[src/rtl/sqrt_req_scheduler_pkg.sv]
// Shared types and widths for the square-root engine scheduler.
package sqrt_req_scheduler_pkg;

   typedef enum logic [2:0] {
      SCH_IDLE,
      SCH_CLR,
      SCH_LOAD,
      SCH_RUN,
      SCH_DONE
   } sch_state_e;

   localparam int SQRT_IN_W  = 8;
   localparam int SQRT_OUT_W = 4;
   localparam int RSP_ID_W   = 3;

endpackage

[src/rtl/sqrt_req_scheduler_rr_arbiter_nreq.sv]
// Combinational round-robin pick: first request scanning upward from last_grant+1, wrapping.
module rr_arbiter_nreq
   import sqrt_req_scheduler_pkg::*;
#(
   parameter int NREQ = 4
) (
   input  logic [NREQ-1:0]     req,
   input  logic [RSP_ID_W-1:0] last_grant,
   output logic [NREQ-1:0]     grant,
   output logic [RSP_ID_W-1:0] grant_id,
   output logic                any_req
);

   logic found;

   always_comb begin
      grant    = '0;
      grant_id = '0;
      found    = 1'b0;
      any_req  = |req;
      // k is the distance past the last winner, so k=NREQ revisits the last winner itself
      for (int k = 1; k <= NREQ; k++) begin
         for (int i = 0; i < NREQ; i++) begin
            if (!found && req[i] && (i == ((int'(last_grant) + k) % NREQ))) begin
               found    = 1'b1;
               grant[i] = 1'b1;
               grant_id = RSP_ID_W'(i);
            end
         end
      end
   end

endmodule

[src/rtl/sqrt_req_scheduler.sv]
// Shares one 8-bit square-root engine between NREQ requesters: round-robin pick,
// then clear / load / run / capture with a run-length timeout.
module sqrt_req_scheduler
   import sqrt_req_scheduler_pkg::*;
#(
   parameter int NREQ     = 4,
   parameter int LOAD_CYC = 2,
   parameter int TIMEOUT  = 128
) (
   input  logic                       clk,
   input  logic                       reset,
   input  logic [NREQ-1:0]            req,
   input  logic [SQRT_IN_W*NREQ-1:0]  req_data,
   output logic [NREQ-1:0]            ack,
   output logic                       rsp_valid,
   output logic [RSP_ID_W-1:0]        rsp_id,
   output logic [SQRT_OUT_W-1:0]      rsp_root,
   output logic                       rsp_err,
   output logic                       busy,
   output logic [SQRT_IN_W-1:0]       eng_in,
   output logic                       eng_go,
   output logic                       eng_reset,
   input  logic                       eng_over,
   input  logic [SQRT_OUT_W-1:0]      eng_out
);

   localparam int RUN_W  = $clog2(TIMEOUT);
   localparam int LOAD_W = $clog2(LOAD_CYC + 1);
   localparam logic [RUN_W-1:0]    RUN_LAST   = RUN_W'(TIMEOUT - 1);
   localparam logic [LOAD_W-1:0]   LOAD_LAST  = LOAD_W'(LOAD_CYC - 1);
   localparam logic [RSP_ID_W-1:0] GRANT_INIT = RSP_ID_W'(NREQ - 1);

   sch_state_e            state_q, state_d;
   logic [RSP_ID_W-1:0]   last_grant_q, last_grant_d;
   logic [RSP_ID_W-1:0]   win_id_q, win_id_d;
   logic [SQRT_IN_W-1:0]  win_data_q, win_data_d;
   logic [LOAD_W-1:0]     load_cnt_q, load_cnt_d;
   logic [RUN_W-1:0]      run_cnt_q, run_cnt_d;
   logic [RSP_ID_W-1:0]   rsp_id_q, rsp_id_d;
   logic [SQRT_OUT_W-1:0] rsp_root_q, rsp_root_d;
   logic                  rsp_err_q, rsp_err_d;

   logic [NREQ-1:0]      arb_grant;
   logic [RSP_ID_W-1:0]  arb_id;
   logic                 arb_any;
   logic [SQRT_IN_W-1:0] arb_data;

   rr_arbiter_nreq #(.NREQ(NREQ)) u_arb (
      .req        (req),
      .last_grant (last_grant_q),
      .grant      (arb_grant),
      .grant_id   (arb_id),
      .any_req    (arb_any)
   );

   always_comb begin
      arb_data = '0;
      for (int i = 0; i < NREQ; i++) begin
         if (arb_grant[i]) arb_data = req_data[i*SQRT_IN_W +: SQRT_IN_W];
      end
   end

   always_ff @(posedge clk) begin
      if (reset) begin
         state_q      <= SCH_IDLE;
         last_grant_q <= GRANT_INIT;
         win_id_q     <= '0;
         win_data_q   <= '0;
         load_cnt_q   <= '0;
         run_cnt_q    <= '0;
         rsp_id_q     <= '0;
         rsp_root_q   <= '0;
         rsp_err_q    <= 1'b0;
      end else begin
         state_q      <= state_d;
         last_grant_q <= last_grant_d;
         win_id_q     <= win_id_d;
         win_data_q   <= win_data_d;
         load_cnt_q   <= load_cnt_d;
         run_cnt_q    <= run_cnt_d;
         rsp_id_q     <= rsp_id_d;
         rsp_root_q   <= rsp_root_d;
         rsp_err_q    <= rsp_err_d;
      end
   end

   always_comb begin
      state_d      = state_q;
      last_grant_d = last_grant_q;
      win_id_d     = win_id_q;
      win_data_d   = win_data_q;
      load_cnt_d   = load_cnt_q;
      run_cnt_d    = run_cnt_q;
      rsp_id_d     = rsp_id_q;
      rsp_root_d   = rsp_root_q;
      rsp_err_d    = rsp_err_q;
      case (state_q)
         SCH_IDLE: begin
            if (arb_any) begin
               win_id_d     = arb_id;
               win_data_d   = arb_data;
               last_grant_d = arb_id;
               state_d      = SCH_CLR;
            end
         end
         SCH_CLR: begin
            load_cnt_d = '0;
            state_d    = SCH_LOAD;
         end
         SCH_LOAD: begin
            if (load_cnt_q == LOAD_LAST) begin
               run_cnt_d = '0;
               state_d   = SCH_RUN;
            end else begin
               load_cnt_d = load_cnt_q + LOAD_W'(1);
            end
         end
         SCH_RUN: begin
            // completion is checked first so a result on the last allowed cycle is kept
            if (eng_over) begin
               rsp_root_d = eng_out;
               rsp_err_d  = 1'b0;
               rsp_id_d   = win_id_q;
               state_d    = SCH_DONE;
            end else if (run_cnt_q == RUN_LAST) begin
               rsp_root_d = '0;
               rsp_err_d  = 1'b1;
               rsp_id_d   = win_id_q;
               state_d    = SCH_DONE;
            end else begin
               run_cnt_d = run_cnt_q + RUN_W'(1);
            end
         end
         SCH_DONE: state_d = SCH_IDLE;
         default:  state_d = SCH_IDLE;
      endcase
   end

   always_comb begin
      ack = '0;
      for (int i = 0; i < NREQ; i++) begin
         if ((state_q == SCH_DONE) && (win_id_q == RSP_ID_W'(i))) ack[i] = 1'b1;
      end
   end

   assign rsp_valid = (state_q == SCH_DONE);
   assign rsp_id    = rsp_id_q;
   assign rsp_root  = rsp_root_q;
   assign rsp_err   = rsp_err_q;
   assign busy      = (state_q != SCH_IDLE);
   assign eng_go    = (state_q == SCH_RUN);
   assign eng_in    = ((state_q == SCH_CLR) || (state_q == SCH_LOAD) || (state_q == SCH_RUN))
                      ? win_data_q : '0;
   assign eng_reset = reset || (state_q == SCH_CLR);

endmodule

[config.mk]
export PLATFORM = asap7
export DESIGN_NAME = sqrt_req_scheduler
export DESIGN_NICKNAME = d
export VERILOG_FILES = /design/src/rtl/sqrt_req_scheduler_pkg.sv /design/src/rtl/sqrt_req_scheduler_rr_arbiter_nreq.sv /design/src/rtl/sqrt_req_scheduler.sv
export SDC_FILE = /design/constraint.sdc
export NUM_CORES = 1
export LEC_CHECK = 0
export BUFFER_PORTS_ARGS = -buffer_cell BUFx2_ASAP7_75t_R
export CAP_MARGIN = 20
export CORE_UTILIZATION = 45
export CORNER = WC
export CTS_CLUSTER_SIZE = 10
export DETAILED_ROUTE_END_ITERATION = 10
export GPL_ROUTABILITY_DRIVEN = 0
export PLACE_DENSITY = 0.82
export SLEW_MARGIN = 20
export SYNTH_ARGS = -nofsm -noshare
export SYNTH_HDL_FRONTEND = slang
export SYNTH_SLANG_ARGS = --single-unit
[constraint.sdc]
# times in ps, capacitances in fF
create_clock -name clk -period 357 [get_ports clk]
set_clock_uncertainty 15 [all_clocks]
set_input_delay 71.4 -clock clk [delete_from_list [all_inputs] [get_ports clk]]
set_output_delay 71.4 -clock clk [all_outputs]
set_load 5 [all_outputs]
==> results of run 1 <==
==> sequential cells by signal, summed over array words and instances, names as in the netlist <==
register      count
last_grant_q      2
load_cnt_q        2
rsp_err           1
rsp_id            2
rsp_root          4
run_cnt_q         7
state_q           3
win_data_q        8
win_id_q          2
==> power by group through the flow <==
stage                     clock [uW]  sequential [uW]  combinational [uW]
after floorplan                    0              121                 135
after global placement             0              122                 148
after detailed placement           0              122                 151
after CTS                       72.8              118                 178
after global routing            76.0              119                 195
final                           73.1              118                 188
==> worst paths after layout <==
path                start            to  slack [ps]  depth (start not counted)
max            state_q[0]     eng_in[6]         -74                          5
min            eng_out[2]   rsp_root[2]          28                          3
max reg2reg    state_q[2]  run_cnt_q[3]         -43                          7
min reg2reg  run_cnt_q[6]  run_cnt_q[6]          70                          1
==> timing repair <==
item | in CTS | in global routing
hold buffers | 0 | 4
setup endpoints to repair | 39 | 45
endpoints found under the hold margin | 0 | 4
pin swaps | 22 | 14
gates resized for setup | 45 | 10
setup buffers | 15 | 2
gates cloned | 3 | 0
==> kinds of logic after synthesis <==
kind of cell / share of synthesized area, %
simple gates: 21.3
xor+xnor: 2.54
other cells: 0.162
buf+inv: 14.3
flops: 33.5
compound gates: 28.1
==> layout make-up <==
class                   instances  area, um^2  area share [%]
tie cells                       1      0.0437           0.114
clock buffers                   8        1.08            2.82
multi-input cells             135        14.9            39.0
repair buffers                121        10.2            26.6
inverters                      28        1.34            3.51
well taps                      56        1.63            4.27
flip-flops and latches         31        9.04            23.7
==> worst register-to-register path: stages (launching register included) <==
cell and delay (ps):
DFFHQNx1 92, BUFx3 39, INVx4 11, OR3x1 55, BUFx3 39, OR5x1 82, XNOR2x1 22, AND2x2 32
==> routing by layer <==
| metal | vias up | global-route usage, % |
|---|---|---|
| M7 | - | 0 |
| M1 | 960 | - |
| M2 | 1292 | 16.1 |
| M4 | 60 | 3.08 |
| M6 | 0 | 0 |
| M5 | 0 | 5.54 |
| M3 | 181 | 17.6 |
==> through the flow <==
| stage | power [uW] | std cells | utilization [%] | TNS [ps] |
|---|---|---|---|---|
| after floorplan | 256 | 215 | - | -611 |
| after global placement | 271 | 348 | 58.4 | -339 |
| after detailed placement | 273 | 348 | 58.4 | -396 |
| after CTS | 369 | 374 | 64.7 | -1357 |
| after global routing | 390 | 380 | 65.9 | -2041 |
| final | 380 | 380 | 65.9 | -1663 |
==> cell usage in the layout (no fill, tap or decap), types with 4 or more instances in the layout <==
| cell | Yosys | routed |
|---|---|---|
| AND2x2 | 6 | 5 |
| AND3x1 | 9 | 8 |
| AO21x1 | 25 | 25 |
| AO222x2 | 8 | 8 |
| AO32x1 | 4 | 4 |
| AOI21x1 | 5 | 5 |
| BUFx2 | 10 | 87 |
| BUFx3 | 2 | 27 |
| BUFx6f | 9 | 13 |
| DFFHQNx1 | 31 | 31 |
| INVx1 | 26 | 24 |
| NAND2x1 | 14 | 12 |
| NAND2x2 | 1 | 4 |
| NOR2x1 | 12 | 12 |
| OA211x2 | 11 | 12 |
| OA21x2 | 5 | 6 |
| OAI21x1 | 4 | 4 |
| OR3x1 | 10 | 10 |
==> qor.csv, run 1 <==
stage,metric,value,unit
detailed_routing,Antenna Nets Post-Route,0,
logic_synthesis,share of flip-flops with an asynchronous set or reset,0,%
placement,placed inst area,33.8,um^2
cts,"Clk Latency, worst-skew pair",78,ps
setup_path,Critical Path RT,271,ps
die,Die Width,9.74,um
outcome,run status,"finished, violations left",
detailed_routing,DRT Pass-1 Iters,3,
cts,clock-pin slew on the worst setup and hold paths,48,ps
cts,H-Tree Level Count,2,
die,die area,94.8,um^2
placement,Port Buffers,65,
detailed_routing,total wire length,664,um
final_layout,# diodes,0,
die,Initial Utilization,46.5,%
sta,fin crit share,121,%
die,# rows,28,
logic_synthesis,synth cell count leaders,"DFFHQNx1, INVx1, AO21x1, NAND2x1, NOR2x1",
detailed_routing,WL M2,215,um
logic_synthesis,cell with the most instances after synthesis,DFFHQNx1,
cts,CTS Root Cell,BUFx2,
final_layout,filler cell count,268,
setup_path,worst endpoint data arrival time,344,ps
logic_synthesis,largest area contributor in the synthesized netlist,DFFHQNx1,
logic_synthesis,Seq cells post-synth,31,
logic_synthesis,Cells after Synth,215,
pwr,Sw Ratio,33.9,%
detailed_routing,drt via density,6.56,
pwr,Worst IR Drop VDD,2790,uV
setup_path,slowest CP cell,DFFHQNx1,
sta,final hold viol count,0,
cts,Sink Count,31,
pwr,power density over cell area,9940,nW/um^2
logic_synthesis,Synth top area share,33.5,%
setup_path,most frequent CP cell,NAND2x1,
pwr,clock share of power,19.2,%
detailed_routing,DRC,0,
sta,worst-margin pin slew,98.6,ps
sta,"Slew Viols, Final",0,
detailed_routing,initial drt markers,17,
logic_synthesis,cell area after technology mapping,26.9,um^2
logic_synthesis,YS warnings,1,
final_layout,P&R area growth vs syn,41.8,%
pwr,combinational group share of total power,49.6,%
die,CORE AREA,58.0,um^2
setup_path,Worst Path Max Fanout,8,
global_routing,gr ovfl total,0,
cts,CTS tree,built,
setup_path,crit path buf inv count,2,
detailed_routing,vias,2493,
pwr,NetSw,129,uW
setup_path,crit-path cells,NAND2x1 -> NAND2x1 -> BUFx6f -> NOR2x1 -> BUFx3,
pwr,Flop pwr share,31.2,%
die,# IOs,67,
global_routing,number of global-route vias before repair,2393,
setup_path,Crit. End Element,output pin,
final_layout,NumNets Final,366,
final_layout,proportion of layout cells with a drive suffix above 1,54.6,%
outcome,failing checks,negative setup slack,
worst_hold_path,worst min path class,input pin to flop,
cts,Num CTS Buffers,5,
logic_synthesis,"Seq/Total Area, Yosys",33.5,%
placement,Place WS,-32.9,ps
die,Die Y,9.74,um
final_layout,finished layout cell area,38.2,um^2
logic_synthesis,syn_nets,258,
pwr,P_int,250,uW
setup_path,WS Path Type,flop to output pin,
detailed_routing,DR WL M3,331,um
setup_path,Top delay family on crit path,flip-flops,
pwr,leak pwr,0.527,uW
sta,RSZ-0062 raised after global routing,true,
detailed_routing,M4 wire length,56,um
cts,Max Root-Sink Buffers,2,
sta,Max Fclk,2320,MHz
sta,hold slack,28.0,ps
setup_path,Critical Path Start Type,flop,
detailed_routing,uppermost layer routed,M5,
sta,fin worst setup slack,-73.9,ps
setup_path,crit-path max cell delay,103,ps
logic_synthesis,top post-synthesis cells by area,"DFFHQNx1, AO21x1, AO222x2",
placement,post-DP HPWL,471,um
global_routing,GRT Overall Usage,8.67,%
sta,min cycle time layout,431,ps
sta,Final Setup Violations,44,
global_routing,pin count of the biggest net entering global routing,15,
global_routing,first-pass GRT wire length,1.06,mm
logic_synthesis,syn avg cell area,0.125,um^2
logic_synthesis,synth unique cells,35,
detailed_routing,DR WL/cell,1.75,um
run,Max Cap Viol,0,
sta,Slew headroom,69.2,%
logic_synthesis,top_reg_cell synth,DFFHQNx1,
Power figures use the tool's default switching activity.
==> run 2, diff against run 1 <==
--- a/config.mk
+++ b/config.mk
@@ -12,8 +12,11 @@
 export CTS_CLUSTER_SIZE = 10
 export DETAILED_ROUTE_END_ITERATION = 10
 export GPL_ROUTABILITY_DRIVEN = 0
-export PLACE_DENSITY = 0.82
+export MAX_ROUTING_LAYER = M5
+export PLACE_DENSITY = 0.77
 export SLEW_MARGIN = 20
 export SYNTH_ARGS = -nofsm -noshare
 export SYNTH_HDL_FRONTEND = slang
+export SYNTH_HIERARCHICAL = 1
+export SYNTH_MINIMUM_KEEP_SIZE = 0
 export SYNTH_SLANG_ARGS = --single-unit
==> constraint.sdc (replaced) <==
# times in ps, capacitances in fF
create_clock -name clk -period 455 [get_ports clk]
set_clock_uncertainty 15 [all_clocks]
set_input_delay 91 -clock clk [delete_from_list [all_inputs] [get_ports clk]]
set_output_delay 91 -clock clk [all_outputs]
set_load 5 [all_outputs]
==> run 2 against run 1 <==
The flow still finishes with violations (negative setup slack); clock-buffer cell count fell by 2; synthesized area is 24% higher; hold slack improved by 1.2 ps; global-route usage up 1.0 points; power is 39% lower; utilization down 8.6 points; worst setup slack improved by 65 ps; final cell count increased by 12%; critical path type unchanged; combinational power down 50%.
==> qor.csv, run 2 <==
stage,metric,value,unit
sta,final hold viol count,0,
setup_path,worst endpoint data arrival time,358,ps
final_layout,fin cells,426,
sta,worst-margin pin slew,101,ps
logic_synthesis,Synth top area share,28.7,%
sta,fin worst setup slack,-8.51,ps
die,CORE AREA,71.9,um^2
sta,Setup TNS,-63.9,ps
die,Initial Utilization,46.6,%
logic_synthesis,synth cell count leaders,"INVx1, DFFHQNx1, NAND2x1, BUFx2, AO21x1",
detailed_routing,initial drt markers,85,
logic_synthesis,share of flip-flops with an asynchronous set or reset,0,%
setup_path,crit-path cells,NAND2x1 -> BUFx6f -> NAND2x2 -> NOR2x1 -> BUFx3,
outcome,failing checks,negative setup slack,
cts,"Clk Latency, worst-skew pair",81,ps
sta,RSZ-0062 raised after global routing,true,
final_layout,most frequent cells in the layout,"BUFx2, INVx1, DFFHQNx1, NAND2x1, AO21x1",
detailed_routing,DR WL/cell,1.58,um
sta,"Slew Viols, Final",0,
final_layout,proportion of layout cells with a drive suffix above 1,47.8,%
logic_synthesis,Cells after Synth,297,
setup_path,WS Path Type,flop to output pin,
setup_path,crit-path max cell delay,96,ps
run,Max Cap Viol,0,
logic_synthesis,syn avg cell area,0.113,um^2
die,# IOs,67,
pwr,Worst IR Drop VDD,1800,uV
global_routing,pin count of the biggest net entering global routing,37,
detailed_routing,DRC,0,
die,Die Width,10.6,um
outcome,run status,"finished, violations left",
placement,placed insts,407,
cts,Max Root-Sink Buffers,2,
final_layout,finished layout cell area,41.2,um^2
cts,Sink Count,33,
final_layout,"Most flops, register",win_data_q,
setup_path,Critical Path Start Type,flop,
global_routing,first-pass GRT wire length,1.11,mm
cts,CTS tree,built,
logic_synthesis,"Seq/Total Area, Yosys",28.7,%
placement,placed inst area,38.6,um^2
setup_path,Critical Path RT,349,ps
setup_path,slowest CP cell,DFFHQNx1,
die,# rows,31,
placement,post-DP HPWL,525,um
detailed_routing,total wire length,671,um
placement,Port Buffers,66,
setup_path,crit path buf inv count,2,
global_routing,number of global-route vias before repair,2578,
sta,Slew headroom,68.4,%
detailed_routing,DRT Pass-1 Iters,3,
sta,Final Setup Violations,12,
cts,H-Tree Level Count,2,
final_layout,NumNets Final,406,
logic_synthesis,syn_nets,340,
logic_synthesis,largest area contributor in the synthesized netlist,DFFHQNx1,
final_layout,"commonest non-fill, non-tap cell in the layout",BUFx2,
detailed_routing,Antenna Nets Post-Route,0,
die,Die Y,10.6,um
final_layout,P&R area growth vs syn,22.8,%
die,die area,113,um^2
setup_path,Top delay family on crit path,simple AND/OR/NAND/NOR gates,
cts,cts hold-fix bufs,0,
final_layout,max FFs per register,8,
global_routing,gr ovfl total,0,
cts,CTS Root Cell,BUFx2,
cts,Num CTS Buffers,5,
logic_synthesis,top_reg_cell synth,DFFHQNx1,
worst_hold_path,worst min path class,input pin to flop,
logic_synthesis,cell with the most instances after synthesis,INVx1,
pwr,leak pwr,0.509,uW
logic_synthesis,YS warnings,33,
detailed_routing,vias,2680,
pwr,power density over cell area,5610,nW/um^2
logic_synthesis,top post-synthesis cells by area,"DFFHQNx1, OA211x2, NAND2x1",
global_routing,GRT Overall Usage,9.72,%
final_layout,# diodes,0,
detailed_routing,drt via density,6.29,
sta,min cycle time layout,464,ps
sta,Max Fclk,2160,MHz
pwr,power after layout,231,uW
setup_path,Crit. End Element,output pin,
setup_path,Worst Path Max Fanout,8,
sta,fin crit share,102,%
logic_synthesis,cell area after technology mapping,33.5,um^2
logic_synthesis,synth unique cells,35,
logic_synthesis,Seq cells post-synth,33,
cts,clock-pin slew on the worst setup and hold paths,54,ps
run 2: area by class of cell:
type,count,area (um^2)
Fill cell,414,30.7
Multi-Input combinational cell,177,18.8
Sequential cell,33,9.64
Timing Repair Buffer,98,7.74
Inverter,47,2.20
Tap cell,62,1.81
Clock buffer,6,0.802
Clock inverter,2,0.175
Tie cell,1,0.0437
run 2: cell families (layout without fill, tap and decap cells):
logic type / Yosys count / in the layout / synth area share, %
buffers and inverters: 86 / 153 / 15.9
DFF: 33 / 33 / 28.7
AOI/OAI and AO/OA: 91 / 91 / 31.7
and+or+nand+nor: 86 / 86 / 23.6
other: 1 / 1 / 0.130
run 2: power breakdown:
part | switching [uW] | total, uW | internal, uW
clock | 26.0 | 54.0 | 28.0
sequential | 4.85 | 83.5 | 78.5
combinational | 47.0 | 93.4 | 46.0
total | 77.8 | 231 | 153
run 2: what timing repair did:
item	4_1_cts	5_1_grt
gates resized for setup	21	10
endpoints found under the setup margin	15	21
setup buffers	7	4
pin swaps	3	6
cloned	0	0
run 2: path summary, 6_finish.rpt:
| check | from | endpoint | slack (ps) | cells past startpoint |
|---|---|---|---|---|
| hold reg to reg | run_cnt_q[6] | run_cnt_q[6] | 69 | 1 |
| setup / recovery | state_q[1] | eng_in[2] | -9 | 5 |
| hold / removal | reset | rsp_err | 29 | 2 |
| setup reg to reg | last_grant_q[1] | win_data_q[7] | 16 | 8 |
run 2: metal layers:
metal / GRT usage [%] / wire length [um] / vias up
M7: - / 0 / -
M3: 15.6 / 327 / 141
M5: 3.13 / 29 / 0
M4: 2.14 / 50 / 36
M2: 15.3 / 265 / 1386
M1: - / - / 1117
M6: - / 0 / 0
run 2: per-stage QoR:
step | setup WS (ps) | hold slack (ps) | util, %
floorplan | -9.11 | 64.8 | -
global placement | -0.786 | 68.0 | 53.7
detailed placement | -8.95 | 69.7 | 53.7
CTS | -7.13 | 28.9 | 56.5
global route | -21.2 | 26.8 | 57.3
finish | -8.51 | 29.2 | 57.3
run 2: worst register-to-register path: cells and delay by family (launching register included):
kind                   cells  stage delay, ps
AND/OR/NAND/NOR            1              21
flip-flops                 1              91
AO/OA/AOI/OAI              5             218
buffers and inverters      2              74
==> run 3, diff against run 2 <==
--- a/config.mk
+++ b/config.mk
@@ -14,6 +14,7 @@
 export GPL_ROUTABILITY_DRIVEN = 0
 export MAX_ROUTING_LAYER = M5
 export PLACE_DENSITY = 0.77
+export SETUP_SLACK_MARGIN = 50.0
 export SLEW_MARGIN = 20
 export SYNTH_ARGS = -nofsm -noshare
 export SYNTH_HDL_FRONTEND = slang
==> run 3 against run 2 <==
The flow now finishes without violations; register-to-register slack gained 17 ps; hold slack gained 6.6 ps; final cell count grew 3.3%; via count grew 2.1%; global-route usage grew 0.065 points; maximum frequency grew 3.3%; non-clock buffer count grew 13; sequential power grew 0.8%; final area grew 6.6%; die area is the same; sequential share of layout area shrank 1.5 points.
==> qor.csv, run 3 (synthesized netlist as in run 2, its figures left out) <==
stage,metric,value,unit
cts,CTS tree,built,
setup_path,WS Path Type,flop to output pin,
worst_hold_path,worst min path class,input pin to flop,
global_routing,pin count of the biggest net entering global routing,37,
cts,Max Root-Sink Buffers,2,
cts,clock-pin slew on the worst setup and hold paths,49,ps
setup_path,worst endpoint data arrival time,343,ps
global_routing,GRT Overall Usage,9.78,%
setup_path,Critical Path Start Type,flop,
die,Die Width,10.6,um
die,Die Y,10.6,um
sta,RSZ-0062 raised after global routing,true,
sta,Slew headroom,68.7,%
worst_hold_path,Min-Delay Endpoint,rsp_err,
placement,Port Buffers,66,
final_layout,proportion of layout cells with a drive suffix above 1,51.9,%
final_layout,# diodes,0,
detailed_routing,DRT Pass-1 Iters,4,
placement,post-DP HPWL,508,um
sta,Max Fclk,2230,MHz
final_layout,NumNets Final,420,
sta,final hold viol count,0,
worst_hold_path,Hold Crit Start,reset,
global_routing,gr ovfl total,0,
die,die area,113,um^2
outcome,run status,"finished, final reports clean",
global_routing,first-pass GRT wire length,1.12,mm
die,Initial Utilization,46.6,%
final_layout,"Most flops, register",win_data_q,
pwr,leak pwr,0.590,uW
cts,H-Tree Level Count,2,
global_routing,M3 usage,15.2,%
setup_path,Worst Path Max Fanout,4,
final_layout,P&R area growth vs syn,31.0,%
pwr,power density over cell area,5390,nW/um^2
setup_path,R2R Path Start,state_q[1],
placement,placed inst area,38.5,um^2
cts,CTS Root Cell,BUFx2,
pwr,Worst IR Drop VDD,1570,uV
sta,min cycle time layout,449,ps
detailed_routing,Antenna Nets Post-Route,0,
die,# IOs,67,
final_layout,"commonest non-fill, non-tap cell in the layout",BUFx2,
die,# rows,31,
detailed_routing,initial drt markers,81,
setup_path,Crit. End Element,output pin,
detailed_routing,drt via density,6.22,
global_routing,grt peak-use layer,M2,
detailed_routing,vias,2736,
setup_path,R2R depth,9,
cts,Num CTS Buffers,5,
final_layout,finished layout cell area,43.9,um^2
sta,fin crit share,98.6,%
global_routing,number of global-route vias before repair,2623,
cts,"Clk Latency, worst-skew pair",77,ps
die,CORE AREA,71.9,um^2
setup_path,crit-path cells,NAND2x1 -> NOR2x2 -> AND2x4 -> AND3x1 -> BUFx3,
detailed_routing,DRC,0,
setup_path,slowest CP cell,DFFHQNx1,
setup_path,Critical Path RT,349,ps
sta,worst-margin pin slew,100,ps
pwr,power after layout,237,uW
setup_path,Reg2Reg Setup Slack,33,ps
sta,"Slew Viols, Final",0,
final_layout,max FFs per register,8,
setup_path,crit-path max cell delay,97,ps
worst_hold_path,WHS Path Cells,2,
final_layout,most frequent cells in the layout,"BUFx2, INVx1, DFFHQNx1, NAND2x1, AO21x1",
run,Max Cap Viol,0,
global_routing,GRT M2 Usage,15.9,%
global_routing,M4 usage,2.25,%
setup_path,worst reg2reg endpoint,win_id_q[1],
detailed_routing,total wire length,693,um
detailed_routing,DR WL/cell,1.58,um
final_layout,filler cell count,379,
final_layout,Register Area,9.62,um^2
sta,Final Setup Violations,0,
cts,Sink Count,33,
final_layout,multi-input logic area,19.2,um^2
run 3: cell types whose count changed in the layout (fill, tap and decap cells not counted), moves of 3 or more:
cell	before	now
BUFx3	20	16
BUFx6f	3	21
INVx1	40	36
INVx2	5	8
NOR2x1	12	8
NOR2x2	1	5
run 3: what timing repair did:
action,CTS,global route
resized for setup,51,30
setup buffers,16,9
hold buffers,0,0
pin swaps,12,15
gates cloned,2,0
setup endpoints to repair,24,43
run 3: per-stage QoR:
step                      setup WS (ps)  hold WS [ps]  TNS, ps  instances  util, %
final                              6.38          35.8        0        440     61.1
after CTS                          1.14          34.9        0        431     58.7
after global placement            -4.05          68.0    -10.2        405     53.6
after floorplan                   -9.11          64.8    -63.0        297        -
after global routing              -11.2          33.3    -94.1        440     61.1
after detailed placement          -8.69          68.8    -46.0        405     53.6
run 3: critical path: cells and delay by family, from the launching register on:
kind / cells / cell delay (ps)
DFF: 1 / 97
and+or+nand+nor: 4 / 132
buffers and inverters: 1 / 36
run 3: how the worst max path moves through the flow:
stage                    startpoint       endpoint  slack, ps  depth (start not counted)
detailed placement           req[3]  win_data_q[6]         -9                          9
floorplan           last_grant_q[1]  win_data_q[4]         -9                         12
finish                   state_q[0]         ack[0]          6                          5
CTS                      state_q[0]         ack[0]          1                          5
global placement             req[3]  win_data_q[6]         -4                          9
global route             state_q[0]      eng_in[5]        -11                          5
run 3: area by class of cell:
cell class / instances / area share [%]
Multi-Input combinational cell: 178 / 43.8
Inverter: 47 / 5.21
Timing Repair Buffer: 111 / 23.0
Clock buffer: 8 / 1.83
Tie cell: 1 / 0.0996
Tap cell: 62 / 4.12
Sequential cell: 33 / 21.9
run 3: report_power, final:
part / switching, uW / internal (uW)
combinational: 50.7 / 56.6
clock: 22.6 / 22.1
sequential: 5.52 / 78.6
total: 78.8 / 157
run 3: metal layers:
layer / up-vias / routed length [um]
M7: - / 0
M6: 0 / 0
M5: 0 / 32
M4: 38 / 55
M3: 155 / 341
M2: 1397 / 263
M1: 1146 / -
